[config.mk]
export PLATFORM = ihp-sg13g2
export DESIGN_NAME = dmem_port_arbiter
export DESIGN_NICKNAME = d
export VERILOG_FILES = /design/src/rtl/dmem_arb_pkg.sv /design/src/rtl/dmem_arb_rr_core.sv /design/src/rtl/dmem_port_arbiter.sv
export SDC_FILE = /design/constraint.sdc
export NUM_CORES = 1
export LEC_CHECK = 0
export ABC_AREA = 1
export BUFFER_PORTS_ARGS = -buffer_cell sg13g2_buf_1
export CAP_MARGIN = 20
export CORE_ASPECT_RATIO = 1.5
export CORE_UTILIZATION = 23
export DETAILED_ROUTE_END_ITERATION = 16
export GPL_ROUTABILITY_DRIVEN = 0
export SLEW_MARGIN = 20
export SYNTH_ARGS = -nofsm -noshare
export SYNTH_HDL_FRONTEND = slang
export SYNTH_SLANG_ARGS = --single-unit
[constraint.sdc]
create_clock -name clock -period 1.21 [get_ports clock]
set_clock_uncertainty 0.1 [all_clocks]
set_input_delay 0.1815 -clock clock [delete_from_list [all_inputs] [get_ports clock]]
set_output_delay 0.1815 -clock clock [all_outputs]
set_load 0.05 [all_outputs]
[src/rtl/dmem_arb_pkg.sv]
// ---------------------------------------------------------------------------
// dmem_arb_pkg
// Shared definitions for the data-memory port arbiter.
//   state_t  : arbiter ownership state (IDLE, OWN_CPU, OWN_DBG)
//   REQ_CPU  : requester id / grant-vector bit of the CPU load/store path
//   REQ_DBG  : requester id / grant-vector bit of the debug/DMA requester
// ---------------------------------------------------------------------------
package dmem_arb_pkg;

  typedef enum logic [1:0] {
    IDLE    = 2'd0,
    OWN_CPU = 2'd1,
    OWN_DBG = 2'd2
  } state_t;

  localparam logic REQ_CPU = 1'b0;
  localparam logic REQ_DBG = 1'b1;

endpackage

[src/rtl/dmem_arb_rr_core.sv]
// ---------------------------------------------------------------------------
// dmem_arb_rr_core
// Round-robin arbitration core with a CPU lock limiter.
// Ports:
//   clock       in   system clock, rising edge
//   reset       in   asynchronous active-low reset
//   i_cpuReq    in   CPU request
//   i_cpuLock   in   CPU asks to keep ownership (read-modify-write)
//   i_dbgReq    in   debug/DMA request
//   o_gnt[1:0]  out  one-hot grant, bit REQ_CPU / REQ_DBG (combinational)
// Parameter:
//   MAX_LOCK    locked CPU cycles tolerated before a waiting DBG request wins
// ---------------------------------------------------------------------------
module dmem_arb_rr_core
  import dmem_arb_pkg::*;
#(
  parameter int MAX_LOCK = 4
) (
  input  logic       clock,
  input  logic       reset,
  input  logic       i_cpuReq,
  input  logic       i_cpuLock,
  input  logic       i_dbgReq,
  output logic [1:0] o_gnt
);

  localparam int CNT_W = (MAX_LOCK < 1) ? 1 : $clog2(MAX_LOCK + 1);
  localparam logic [CNT_W-1:0] MAX_CNT = CNT_W'(MAX_LOCK);

  state_t           r_state;
  state_t           w_nextState;
  logic             r_lastWinner;
  logic             w_nextLast;
  logic [CNT_W-1:0] r_lockCnt;
  logic [CNT_W-1:0] w_nextCnt;
  logic [1:0]       w_gnt;
  logic             w_lockActive;

  // Grant decision. A lock only counts once the CPU already owns the port;
  // the cycle that wins ownership is the first of the locked burst, so with
  // MAX_LOCK = 4 the CPU holds for five cycles before a waiting DBG gets in.
  // The counter saturates when nobody is waiting to be forced through.
  always_comb begin
    w_gnt        = 2'b00;
    w_nextCnt    = r_lockCnt;
    w_lockActive = (r_state == OWN_CPU) && i_cpuReq && i_cpuLock;

    if (w_lockActive) begin
      if (i_dbgReq && (r_lockCnt == MAX_CNT)) begin
        w_gnt[REQ_DBG] = 1'b1;
        w_nextCnt      = '0;
      end else begin
        w_gnt[REQ_CPU] = 1'b1;
        w_nextCnt      = (r_lockCnt == MAX_CNT) ? r_lockCnt : r_lockCnt + 1'b1;
      end
    end else begin
      w_nextCnt = '0;
      if (i_cpuReq && i_dbgReq) begin
        if (r_lastWinner == REQ_DBG) w_gnt[REQ_CPU] = 1'b1;
        else                         w_gnt[REQ_DBG] = 1'b1;
      end else if (i_cpuReq) begin
        w_gnt[REQ_CPU] = 1'b1;
      end else if (i_dbgReq) begin
        w_gnt[REQ_DBG] = 1'b1;
      end
    end
  end

  // Ownership follows the granted requester; an idle cycle returns to IDLE
  // but keeps the last winner so the round-robin order survives gaps.
  always_comb begin
    w_nextState = IDLE;
    w_nextLast  = r_lastWinner;
    if (w_gnt[REQ_CPU]) begin
      w_nextState = OWN_CPU;
      w_nextLast  = REQ_CPU;
    end else if (w_gnt[REQ_DBG]) begin
      w_nextState = OWN_DBG;
      w_nextLast  = REQ_DBG;
    end
  end

  // Last winner resets to DBG so the CPU takes the first tie.
  always_ff @(posedge clock or negedge reset) begin
    if (!reset) begin
      r_state      <= IDLE;
      r_lastWinner <= REQ_DBG;
      r_lockCnt    <= '0;
    end else begin
      r_state      <= w_nextState;
      r_lastWinner <= w_nextLast;
      r_lockCnt    <= w_nextCnt;
    end
  end

  // Grants are forced low while reset is asserted so an in-flight access
  // is dropped immediately rather than at the next edge.
  assign o_gnt = reset ? w_gnt : 2'b00;

endmodule

[src/rtl/dmem_port_arbiter.sv]
// ---------------------------------------------------------------------------
// dmem_port_arbiter
// Shares one single-port data memory between the CPU load/store path and a
// debug/DMA requester: one access per cycle, round-robin with a bounded CPU
// lock, read data returned one cycle after the grant.
// Ports:
//   clock, reset                        clock / asynchronous active-low reset
//   cpu_req/we/lock/addr/wdata    in    CPU request fields
//   cpu_gnt/rvalid/rdata          out   CPU grant and read return
//   dbg_req/we/addr/wdata         in    debug request fields
//   dbg_gnt/rvalid/rdata          out   debug grant and read return
//   mem_we/addr/wdata             out   memory command (granted requester)
//   mem_rdata                     in    memory read data (combinational)
//   cpu_grant_cnt, dbg_grant_cnt,
//   conflict_cnt                  out   only with DMEM_ARB_PERF_EN defined
// Build option: DMEM_ARB_PERF_EN adds free-running grant/conflict counters.
// ---------------------------------------------------------------------------
module dmem_port_arbiter
  import dmem_arb_pkg::*;
#(
  parameter int ADDR_W   = 32,
  parameter int DATA_W   = 32,
  parameter int MAX_LOCK = 4
) (
  input  logic              clock,
  input  logic              reset,
  input  logic              cpu_req,
  input  logic              cpu_we,
  input  logic              cpu_lock,
  input  logic [ADDR_W-1:0] cpu_addr,
  input  logic [DATA_W-1:0] cpu_wdata,
  output logic              cpu_gnt,
  output logic              cpu_rvalid,
  output logic [DATA_W-1:0] cpu_rdata,
  input  logic              dbg_req,
  input  logic              dbg_we,
  input  logic [ADDR_W-1:0] dbg_addr,
  input  logic [DATA_W-1:0] dbg_wdata,
  output logic              dbg_gnt,
  output logic              dbg_rvalid,
  output logic [DATA_W-1:0] dbg_rdata,
  output logic              mem_we,
  output logic [ADDR_W-1:0] mem_addr,
  output logic [DATA_W-1:0] mem_wdata,
`ifdef DMEM_ARB_PERF_EN
  output logic [31:0]       cpu_grant_cnt,
  output logic [31:0]       dbg_grant_cnt,
  output logic [31:0]       conflict_cnt,
`endif
  input  logic [DATA_W-1:0] mem_rdata
);

  logic [1:0]        w_gnt;
  logic              w_cpuGnt;
  logic              w_dbgGnt;
  logic              w_cpuRead;
  logic              w_dbgRead;
  logic              r_cpuRvalid;
  logic              r_dbgRvalid;
  logic [DATA_W-1:0] r_cpuRdata;
  logic [DATA_W-1:0] r_dbgRdata;

  dmem_arb_rr_core #(
    .MAX_LOCK (MAX_LOCK)
  ) u_core (
    .clock     (clock),
    .reset     (reset),
    .i_cpuReq  (cpu_req),
    .i_cpuLock (cpu_lock),
    .i_dbgReq  (dbg_req),
    .o_gnt     (w_gnt)
  );

  assign w_cpuGnt  = w_gnt[REQ_CPU];
  assign w_dbgGnt  = w_gnt[REQ_DBG];
  assign w_cpuRead = w_cpuGnt & ~cpu_we;
  assign w_dbgRead = w_dbgGnt & ~dbg_we;

  assign cpu_gnt = w_cpuGnt;
  assign dbg_gnt = w_dbgGnt;

  // Memory command mux; with no grant the bus is parked at zero so nothing
  // stale reaches the memory and the reset state is all-zero.
  always_comb begin
    mem_we    = 1'b0;
    mem_addr  = '0;
    mem_wdata = '0;
    if (w_cpuGnt) begin
      mem_we    = cpu_we;
      mem_addr  = cpu_addr;
      mem_wdata = cpu_wdata;
    end else if (w_dbgGnt) begin
      mem_we    = dbg_we;
      mem_addr  = dbg_addr;
      mem_wdata = dbg_wdata;
    end
  end

  // Read return: capture at the grant edge, rvalid for exactly one cycle.
  // Each requester keeps its last read data until its next granted read,
  // so a new capture and the previous return overlap naturally.
  always_ff @(posedge clock or negedge reset) begin
    if (!reset) begin
      r_cpuRvalid <= 1'b0;
      r_dbgRvalid <= 1'b0;
      r_cpuRdata  <= '0;
      r_dbgRdata  <= '0;
    end else begin
      r_cpuRvalid <= w_cpuRead;
      r_dbgRvalid <= w_dbgRead;
      if (w_cpuRead) r_cpuRdata <= mem_rdata;
      if (w_dbgRead) r_dbgRdata <= mem_rdata;
    end
  end

  assign cpu_rvalid = r_cpuRvalid;
  assign dbg_rvalid = r_dbgRvalid;
  assign cpu_rdata  = r_cpuRdata;
  assign dbg_rdata  = r_dbgRdata;

`ifdef DMEM_ARB_PERF_EN
  logic [31:0] r_cpuGrantCnt;
  logic [31:0] r_dbgGrantCnt;
  logic [31:0] r_conflictCnt;

  // Performance counters wrap naturally at 2^32; a conflict is any cycle
  // where both requesters ask, whoever ends up winning.
  always_ff @(posedge clock or negedge reset) begin
    if (!reset) begin
      r_cpuGrantCnt <= '0;
      r_dbgGrantCnt <= '0;
      r_conflictCnt <= '0;
    end else begin
      r_cpuGrantCnt <= r_cpuGrantCnt + 32'(w_cpuGnt);
      r_dbgGrantCnt <= r_dbgGrantCnt + 32'(w_dbgGnt);
      r_conflictCnt <= r_conflictCnt + 32'(cpu_req & dbg_req);
    end
  end

  assign cpu_grant_cnt = r_cpuGrantCnt;
  assign dbg_grant_cnt = r_dbgGrantCnt;
  assign conflict_cnt  = r_conflictCnt;
`endif

endmodule
==> results of run 1 <==
==> per-layer routing <==
| metal | vias to the layer above | wire length (um) | part of all wire, % | global-route usage [%] |
|---|---|---|---|---|
| Metal4 | 0 | 1050 | 3.9 | 0.0875 |
| Metal5 | - | 0 | 0 | 0 |
| Metal1 | 2562 | - | - | - |
| Metal2 | 2262 | 15600 | 58 | 21.6 |
| Metal3 | 124 | 10400 | 39 | 10.7 |
==> state kept, by name, summed over array words and instances (netlist names) <==
| signal | cells |
|---|---|
| cpu_rdata | 32 |
| dbg_rdata | 32 |
| u_core.r_lockCnt | 3 |
| u_core.r_state | 2 |
| u_core.r_lastWinner | 1 |
| dbg_rvalid | 1 |
| cpu_rvalid | 1 |
==> cell families after synthesis <==
kind of cell / Yosys count / share of synthesized area [%]
and+or+nand+nor: 281 / 30.4
buffers and inverters: 113 / 13.5
xor gates and xnor gates: 1 / 0.196
DFF: 72 / 47.7
AOI/OAI and AO/OA: 67 / 8.22
==> final cells by class <==
| class | instances | share of cell area (%) |
|---|---|---|
| flip-flops and latches | 72 | 26.5 |
| repair buffers | 439 | 41.5 |
| clock inverters | 8 | 0.327 |
| inverters | 76 | 3.21 |
| multi-input cells | 349 | 22.8 |
| clock buffers | 17 | 5.62 |
==> Yosys cell counts, types with 2 or more instances <==
cell type	number	area [um^2]
nand2_2	16	174
nand2_1	219	1590
buf_4	2	29.0
nor2_2	2	21.8
nand4_1	33	359
o21ai_1	66	599
nor2_1	2	14.5
buf_8	17	401
nand3_1	3	27.2
buf_1	7	50.8
nor3_1	3	27.2
inv_1	75	408
dfrbpq_1	72	3530
buf_2	11	99.8
==> through the flow <==
| step | cell area (um^2) | setup TNS, ns | instances | power, mW |
|---|---|---|---|---|
| after detailed placement | 11200 | -34.30 | 894 | 7.25 |
| after CTS | 13300 | -30.57 | 960 | 10.4 |
| after floorplan | 7420 | -12.56 | 534 | 5.97 |
| final | 13300 | -27.02 | 961 | 10.3 |
| after global routing | 13300 | -39.45 | 961 | 10.7 |
| after global placement | 11200 | -35.18 | 894 | 7.22 |
==> power breakdown <==
group	total, mW	internal [mW]	switching [mW]
sequential	4.14	3.96	0.187
clock	2.83	1.99	0.836
combinational	3.31	1.20	2.11
total	10.3	7.15	3.13
==> path summary, 6_finish.rpt <==
path                                        start                   to  slack, ns  depth (start not counted)
worst max-delay path            u_core.r_state[1]         mem_addr[30]      -0.40                         10
worst min-delay path                     cpu_lock  u_core.r_lockCnt[1]       0.14                          6
worst max register to register  u_core.r_state[1]         cpu_rdata[3]      -0.07                         10
worst min register to register      cpu_rdata[31]        cpu_rdata[31]       0.18                          2
max in group asynchronous                   reset  u_core.r_lockCnt[1]       0.12                          5
min in group asynchronous                   reset        dbg_rdata[15]       0.30                          3
==> placed cells by master (no fill, tap or decap), types with 8 or more instances in the layout <==
cell / count
buf_1: 284
nand2_1: 172
buf_8: 87
inv_1: 82
dfrbpq_1: 71
o21ai_1: 66
nand2_2: 63
nand4_1: 33
dlygate4sd3_1: 32
buf_16: 31
buf_2: 14
buf_4: 8
==> timing repair <==
item                                    4_1_cts  5_1_grt
setup buffers                                 9        1
gates resized for setup                      84       11
endpoints found under the setup margin      131      136
hold buffers                                 32        0
endpoints found under the hold margin        60        0
pin swaps                                    13       15
==> worst reg2reg max path, stage delays in order, from the launching register on <==
cell and delay [ns]:
dfrbpq_2 0.18, nand2b_1 0.09, nor2_2 0.06, nand2_2 0.07
nand2_2 0.05, buf_1 0.12, nand3_1 0.16, buf_1 0.11
buf_1 0.12, nand2_1 0.05, nand2_1 0.04
==> results.json, run 1 <==
{
  "status": "finished, violations left",
  "violations": "max-fanout violations, negative setup slack",
  "drc": 0,
  "antenna_found_initial": 0,
  "final_core_util_pct": 42.4,
  "n_tap_cell": 0,
  "fill_cells": 1958,
  "maxSlewViolCount": 0,
  "crit_required_ns": 0.93,
  "critPathArrivalTime_ns": 1.33,
  "start_kind": "flop",
  "dpl_worst_slack_ns": -0.279,
  "ant_nets": 0,
  "syn_inst": 534,
  "grt_max_degree": 17,
  "drt_pass1_iterations": 5,
  "clkTransAtPathRegs_ns": 0.03,
  "period_share_pct": 133,
  "cts_buffers": 17,
  "core_um2": 31400,
  "die_w_um": 181,
  "power.density_nw_per_um2": 772,
  "hold_violations": 0,
  "grtUsageTotal_pct": 7.77,
  "cts.sinks": 72,
  "max_freq_mhz": 620,
  "hp-class": "in -> reg",
  "maxCapViolCount": 0,
  "vdd_ir_drop_max_uv": 13300,
  "io_pins": 300,
  "drtIter0Drc": 311,
  "vias_per_cell": 5.15,
  "p_leak_nw": 1260,
  "netlist_area_um2": 7390,
  "syn_nets": 701,
  "diodes": 0,
  "grt_remaining_overflow": 0,
  "slew_headroom_pct": 87.7,
  "wirelength_um": 27100,
  "cp_max_fo": 6,
  "drv_fanout": 1,
  "dieArea_um2": 46200,
  "grt_pass1_wl_um": 39400,
  "regArea_um2": 3530,
  "area_growth_pct": 80.4,
  "cts-root-buf": "buf_8",
  "io_buffers": 299,
  "synth_top_flop_cell": "dfrbpq_1",
  "worst_pin_slew_ns": 0.308,
  "slowest_delay_ns": 0.18,
  "setup_violations": 125,
  "vias": 4948,
  "synth_cell_types": 20,
  "yosysSeqAreaShare_pct": 47.7,
  "initial_core_util_pct": 23.5,
  "path_buf_inv": 4,
  "synth_warnings": 1,
  "ctsLongestPathBuffers": 2,
  "wl_per_cell_um": 28.2,
  "grt_pass1_vias": 5043,
  "path_delay_family": "buffers and inverters",
  "rsz0062_at_grt": "yes",
  "die_height_um": 255,
  "synth_seq_cells": 72,
  "dp_hpwl_um": 22400,
  "avgSynthCellArea_um2": 13.8,
  "finalWorstSetupSlack_ns": -0.402,
  "final_nets": 1122,
  "multi_input_area_um2": 3050,
  "crit_chain": "nand2b_1, nor2_2, nand2_2, nand2_2, nand2_2, buf_8, buf_1, buf_8, o21ai_1, buf_8",
  "critical_path.endpoint_type": "primary output",
  "path_class": "reg -> out",
  "rows": 57,
  "slowest_stage": "dfrbpq_2",
  "insertion_delay_ns": 0.29,
  "whs_ns": 0.136,
  "drive_gt1_share_pct": 22.0,
  "htreeDepth": 4,
  "cts_tree": "done",
  "fin_crit_ns": 1.61
}
No activity file was read; power rests on OpenSTA's default activity.
==> inputs of run 2 (changes only) <==
--- a/config.mk
+++ b/config.mk
@@ -6,11 +6,11 @@
 export NUM_CORES = 1
 export LEC_CHECK = 0
 export ABC_AREA = 1
-export BUFFER_PORTS_ARGS = -buffer_cell sg13g2_buf_1
 export CAP_MARGIN = 20
 export CORE_ASPECT_RATIO = 1.5
 export CORE_UTILIZATION = 23
 export DETAILED_ROUTE_END_ITERATION = 16
+export DONT_BUFFER_PORTS = 1
 export GPL_ROUTABILITY_DRIVEN = 0
 export SLEW_MARGIN = 20
 export SYNTH_ARGS = -nofsm -noshare
==> constraint.sdc (replaced) <==
create_clock -name clock -period 1.38 [get_ports clock]
set_clock_uncertainty 0.1 [all_clocks]
set_input_delay 0.207 -clock clock [delete_from_list [all_inputs] [get_ports clock]]
set_output_delay 0.207 -clock clock [all_outputs]
set_load 0.05 [all_outputs]
==> run 2 against run 1 <==
Global-route usage is 0.89 points lower. Power shrank 16%. The flow finishes with violations (negative hold slack, max-fanout violations, negative setup slack). Largest power group unchanged. Register-to-register slack lost 0.11 ns. Hold slack got worse by 0.20 ns.
==> results.json, run 2 (synthesis results as in run 1) <==
{
  "final_common_cell": "nand2_1",
  "combPwrFrac_pct": 19.1,
  "slew_headroom_pct": 68.3,
  "grtUsageTotal_pct": 6.88,
  "wirelength_um": 24400,
  "path_delay_family": "buffers and inverters",
  "ant_nets": 0,
  "cts_tree": "done",
  "rr_startpoint": "u_core.r_state[0]",
  "dp.cells": 635,
  "fin_cells": 714,
  "fill_cells": 1988,
  "fin_total_pwr_mw": 8.68,
  "hold_violations": 47,
  "path_depth": 10,
  "p_leak_nw": 1380,
  "period_share_pct": 122,
  "hp-class": "in -> async",
  "antenna_found_initial": 0,
  "path_class": "reg -> out",
  "io_buffers": 0,
  "wl_per_cell_um": 34.2,
  "vias": 4087,
  "die_height_um": 255,
  "fin_crit_ns": 1.69,
  "area_growth_pct": 54.1,
  "max_freq_mhz": 593,
  "critical_path.endpoint_type": "primary output",
  "finalWorstSetupSlack_ns": -0.306,
  "crit_required_ns": 1.07,
  "n_tap_cell": 0,
  "worst_pin_slew_ns": 0.795,
  "dieArea_um2": 46200,
  "grt_pass1_vias": 4116,
  "pwr-share-clk_pct": 28.9,
  "final_core_util_pct": 36.2,
  "netSwitchingPower_mw": 2.62,
  "slowest_delay_ns": 0.19,
  "wl_metal2_um": 14300,
  "io_pins": 300,
  "cts-root-buf": "buf_8",
  "final_nets": 875,
  "violations": "negative hold slack, max-fanout violations, negative setup slack",
  "metal3WireLength_um": 9530,
  "critPathArrivalTime_ns": 1.38,
  "start_kind": "flop",
  "crit_path_end": "mem_wdata[27]",
  "ctsLongestPathBuffers": 2,
  "drive_gt1_share_pct": 30.0,
  "r2r_slack_ns": -0.18,
  "final_cell_mix": "nand2_1 (165), buf_8 (91), inv_1 (83)",
  "cts_buffers": 17,
  "finalSetupTns_ns": -23.84,
  "vdd_ir_drop_max_uv": 15100,
  "clkTransAtPathRegs_ns": 0.03,
  "drv_fanout": 3,
  "whs_ns": -0.0598,
  "metal4WireLength_um": 596,
  "r2r_cells": 17,
  "grt_pass1_wl_um": 34500,
  "drc": 0,
  "crit_chain": "nor2_2, nand3_1, nand2_2, nand3_1, inv_2, buf_8, buf_16, nand2_2, o21ai_1, buf_8",
  "cp_max_fo": 8,
  "diodes": 0,
  "slowest_stage": "dfrbpq_2",
  "maxSlewViolCount": 0,
  "insertion_delay_ns": 0.29,
  "grt_remaining_overflow": 0,
  "dp_hpwl_um": 19100,
  "htreeDepth": 4,
  "maxCapViolCount": 0,
  "grt_max_degree": 109,
  "p_seq_share_pct": 52.0,
  "cts.sinks": 72,
  "initial_core_util_pct": 23.5,
  "dpl_worst_slack_ns": -0.0359,
  "path_buf_inv": 4,
  "fin_area_um2": 11400,
  "placed_cell_area_um2": 9190,
  "drtIter0Drc": 240,
  "crit_start": "u_core.r_lockCnt[1]",
  "p_int_mw": 6.05,
  "power.density_nw_per_um2": 762,
  "top_layer_used": "Metal4",
  "status": "finished, violations left",
  "p_sw_share_pct": 30.2,
  "rsz0062_at_grt": "yes",
  "crit-reg2reg-capture": "cpu_rdata[25]",
  "die_w_um": 181,
  "setup_violations": 130,
  "vias_per_cell": 5.72,
  "rows": 57,
  "drt_pass1_iterations": 4,
  "core_um2": 31400
}
run 2: power groups by stage:
stage	clock network [mW]	registers, mW	logic, mW
4_1_cts	2.57	4.53	1.60
5_1_grt	2.66	4.57	1.78
3_5_place_dp	0	4.55	1.39
3_3_place_gp	0	4.55	1.37
6_report	2.50	4.51	1.66
2_1_floorplan	0	4.41	0.829
run 2: final cells by class:
class	instances	area [um^2]	share of cell area (%)
Inverter	76	415	3.65
Clock buffer	17	749	6.58
Timing Repair Buffer	192	3580	31.5
Sequential cell	72	3530	31.0
Multi-Input combinational cell	349	3070	26.9
Clock inverter	8	43.5	0.382
run 2: worst min path at each step:
stage,startpoint,end,slack [ns],depth (start not counted)
after floorplan,u_core.r_lockCnt[0],u_core.r_lockCnt[0],0.17,1
after global placement,mem_rdata[13],dbg_rdata[13],0.21,2
after detailed placement,mem_rdata[15],dbg_rdata[15],0.21,2
after CTS,reset,cpu_rdata[20],-0.07,0
after global routing,reset,cpu_rdata[3],-0.02,2
final,reset,dbg_rdata[22],-0.06,0
run 2: what timing repair did:
| item | in CTS | in global routing |
|---|---|---|
| endpoints found under the hold margin | 129 | 33 |
| pin swaps | 7 | 4 |
| hold buffers | 32 | 3 |
| endpoints found under the setup margin | 67 | 135 |
| setup buffers | 18 | 5 |
| cloned | 0 | 0 |
| gates resized for setup | 83 | 25 |
run 2: metal layers:
metal | track usage [%] | up-vias
Metal5 | 0 | -
Metal4 | 0.0486 | 0
Metal3 | 9.58 | 99
Metal2 | 19.0 | 1916
Metal1 | - | 2072
==> inputs of run 3 (changes only) <==
--- a/config.mk
+++ b/config.mk
@@ -8,10 +8,11 @@
 export ABC_AREA = 1
 export CAP_MARGIN = 20
 export CORE_ASPECT_RATIO = 1.5
-export CORE_UTILIZATION = 23
+export CORE_UTILIZATION = 50
 export DETAILED_ROUTE_END_ITERATION = 16
 export DONT_BUFFER_PORTS = 1
 export GPL_ROUTABILITY_DRIVEN = 0
+export PLACE_DENSITY = 0.67
 export SLEW_MARGIN = 20
 export SYNTH_ARGS = -nofsm -noshare
 export SYNTH_HDL_FRONTEND = slang
==> constraint.sdc (replaced) <==
create_clock -name clock -period 1.8 [get_ports clock]
set_clock_uncertainty 0.1 [all_clocks]
set_input_delay 0.27 -clock clock [delete_from_list [all_inputs] [get_ports clock]]
set_output_delay 0.27 -clock clock [all_outputs]
set_load 0.05 [all_outputs]
==> run 3 against run 2 <==
The flow still finishes with violations (negative hold slack, max-fanout violations, negative setup slack). Global-route usage is 5.5 points higher. Non-clock buffer count decreased by 12. Sequential power shrank 23%. Core utilization grew 40 points. Design area down 2.6%. Clock power shrank 25%. Sequential share of layout area increased by 0.84 points.
==> results.json, run 3 (synthesis results as in run 1) <==
{
  "maxSlewViolCount": 0,
  "final_cell_mix": "nand2_1 (178), inv_1 (83), buf_8 (73)",
  "ant_nets": 0,
  "hp-class": "in -> async",
  "placed_cell_area_um2": 8830,
  "slowest_delay_ns": 0.19,
  "wirelength_um": 24300,
  "slowest_stage": "dfrbpq_2",
  "setup_violations": 2,
  "power.density_nw_per_um2": 592,
  "drv_fanout": 1,
  "finalWorstSetupSlack_ns": -0.00865,
  "clkTransAtPathRegs_ns": 0.03,
  "crit_chain": "nor2_2, nand3_1, nand2_2, nand3_1, buf_2, inv_8, buf_16, buf_16, nand2_1, o21ai_1, buf_8",
  "fin_area_um2": 11100,
  "max_freq_mhz": 553,
  "cp_max_fo": 8,
  "final_core_util_pct": 76.1,
  "htreeDepth": 4,
  "grt_pass1_wl_um": 32700,
  "slew_headroom_pct": 88.4,
  "initial_core_util_pct": 50.7,
  "crit_required_ns": 1.43,
  "p_int_mw": 4.59,
  "maxCapViolCount": 0,
  "drive_gt1_share_pct": 25.5,
  "wl_per_cell_um": 34.6,
  "fin_cells": 702,
  "antenna_found_initial": 0,
  "combPwrFrac_pct": 18.5,
  "start_kind": "flop",
  "vias": 4358,
  "grt_max_degree": 106,
  "grt_remaining_overflow": 0,
  "final_common_cell": "nand2_1",
  "die_w_um": 134,
  "vias_per_cell": 6.21,
  "fill_cells": 562,
  "netSwitchingPower_mw": 1.98,
  "grtUsageTotal_pct": 12.4,
  "fin_crit_ns": 1.81,
  "final_nets": 863,
  "p_leak_nw": 359,
  "cts-root-buf": "buf_8",
  "area_growth_pct": 50.1,
  "hold_violations": 9,
  "core_um2": 14600,
  "p_sw_share_pct": 30.1,
  "grt_pass1_vias": 3965,
  "path_class": "reg -> out",
  "insertion_delay_ns": 0.29,
  "period_share_pct": 100,
  "fin_total_pwr_mw": 6.57,
  "p_seq_share_pct": 52.8,
  "multi_input_area_um2": 3020,
  "violations": "negative hold slack, max-fanout violations, negative setup slack",
  "critPathArrivalTime_ns": 1.44,
  "vdd_ir_drop_max_uv": 11700,
  "io_buffers": 0,
  "worst_pin_slew_ns": 0.292,
  "cts_buffers": 17,
  "dp.cells": 618,
  "n_tap_cell": 0,
  "cts.sinks": 72,
  "drc": 0,
  "pwr-share-clk_pct": 28.7,
  "dp_hpwl_um": 18200,
  "drt_pass1_iterations": 4,
  "rsz0062_at_grt": "yes",
  "dieArea_um2": 24700,
  "cts_tree": "done",
  "drtIter0Drc": 378,
  "io_pins": 300,
  "diodes": 0,
  "critical_path.endpoint_type": "primary output",
  "ctsLongestPathBuffers": 2,
  "rows": 39,
  "regArea_um2": 3530,
  "die_height_um": 184,
  "whs_ns": -0.00877,
  "dpl_worst_slack_ns": 0.143,
  "status": "finished, violations left"
}
==> run 3: cell types whose count changed in the layout (fill, tap and decap cells not counted), sizes merged <==
cell | before | now
buf | 174 | 162
==> run 3: routing by layer <==
layer | global-route usage [%] | routed length, um | up-vias | part of all wire [%]
Metal5 | 0 | 0 | - | 0
Metal4 | 0.337 | 1090 | 0 | 4.5
Metal3 | 17.2 | 9750 | 189 | 40
Metal2 | 34.1 | 13400 | 2115 | 55
Metal1 | - | - | 2054 | -
==> run 3: timing repair <==
action | CTS | global route
hold buffers | 33 | 2
hold endpoints to repair | 62 | 2
resized for setup | 19 | 87
pin swaps | 5 | 15
setup buffers | 16 | 11
endpoints found under the setup margin | 62 | 100
cloned | 0 | 0
==> run 3: area by class of cell <==
cell class | instances | share of cell area (%)
Clock buffer | 17 | 6.76
Clock inverter | 8 | 0.393
Inverter | 76 | 3.84
Multi-Input combinational cell | 349 | 27.2
Sequential cell | 72 | 31.8
Timing Repair Buffer | 180 | 29.9
==> run 3: power groups by stage <==
stage | registers (mW) | logic, mW | clock network (mW)
2_1_floorplan | 3.38 | 0.629 | 0
3_3_place_gp | 3.48 | 0.976 | 0
3_5_place_dp | 3.48 | 1.00 | 0
4_1_cts | 3.47 | 1.09 | 1.90
5_1_grt | 3.50 | 1.28 | 1.97
6_report | 3.47 | 1.22 | 1.88
==> run 3: final timing paths <==
path / slack, ns / to / cells past startpoint / from
hold / removal: -0.009 / dbg_rdata[7] / 0 / reset
setup reg to reg: 0.14 / dbg_rdata[21] / 17 / u_core.r_lockCnt[1]
max in group asynchronous: 1.09 / cpu_rdata[9] / 1 / reset
setup / recovery: -0.009 / mem_wdata[9] / 11 / u_core.r_lockCnt[1]
hold reg to reg: 0.21 / u_core.r_lastWinner / 2 / u_core.r_lastWinner
min in group clock: 0 / cpu_rdata[8] / 2 / mem_rdata[8]
==> run 3: stage by stage <==
| step | setup TNS [ns] | hold slack [ns] |
|---|---|---|
| finish | -0.0147 | -0.00877 |
| global route | -1.99 | 0.000235 |
| CTS | 0 | 0.000662 |
| detailed placement | 0 | 0.205 |
| global placement | 0 | 0.190 |
| floorplan | 0 | 0.174 |
==> run 3: worst max-delay path: cells and delay by family, from the launching register on <==
family,cells,cell delay (ns)
simple gates,5,0.41
buf+inv,5,0.47
compound gates,1,0.09
flops,1,0.19
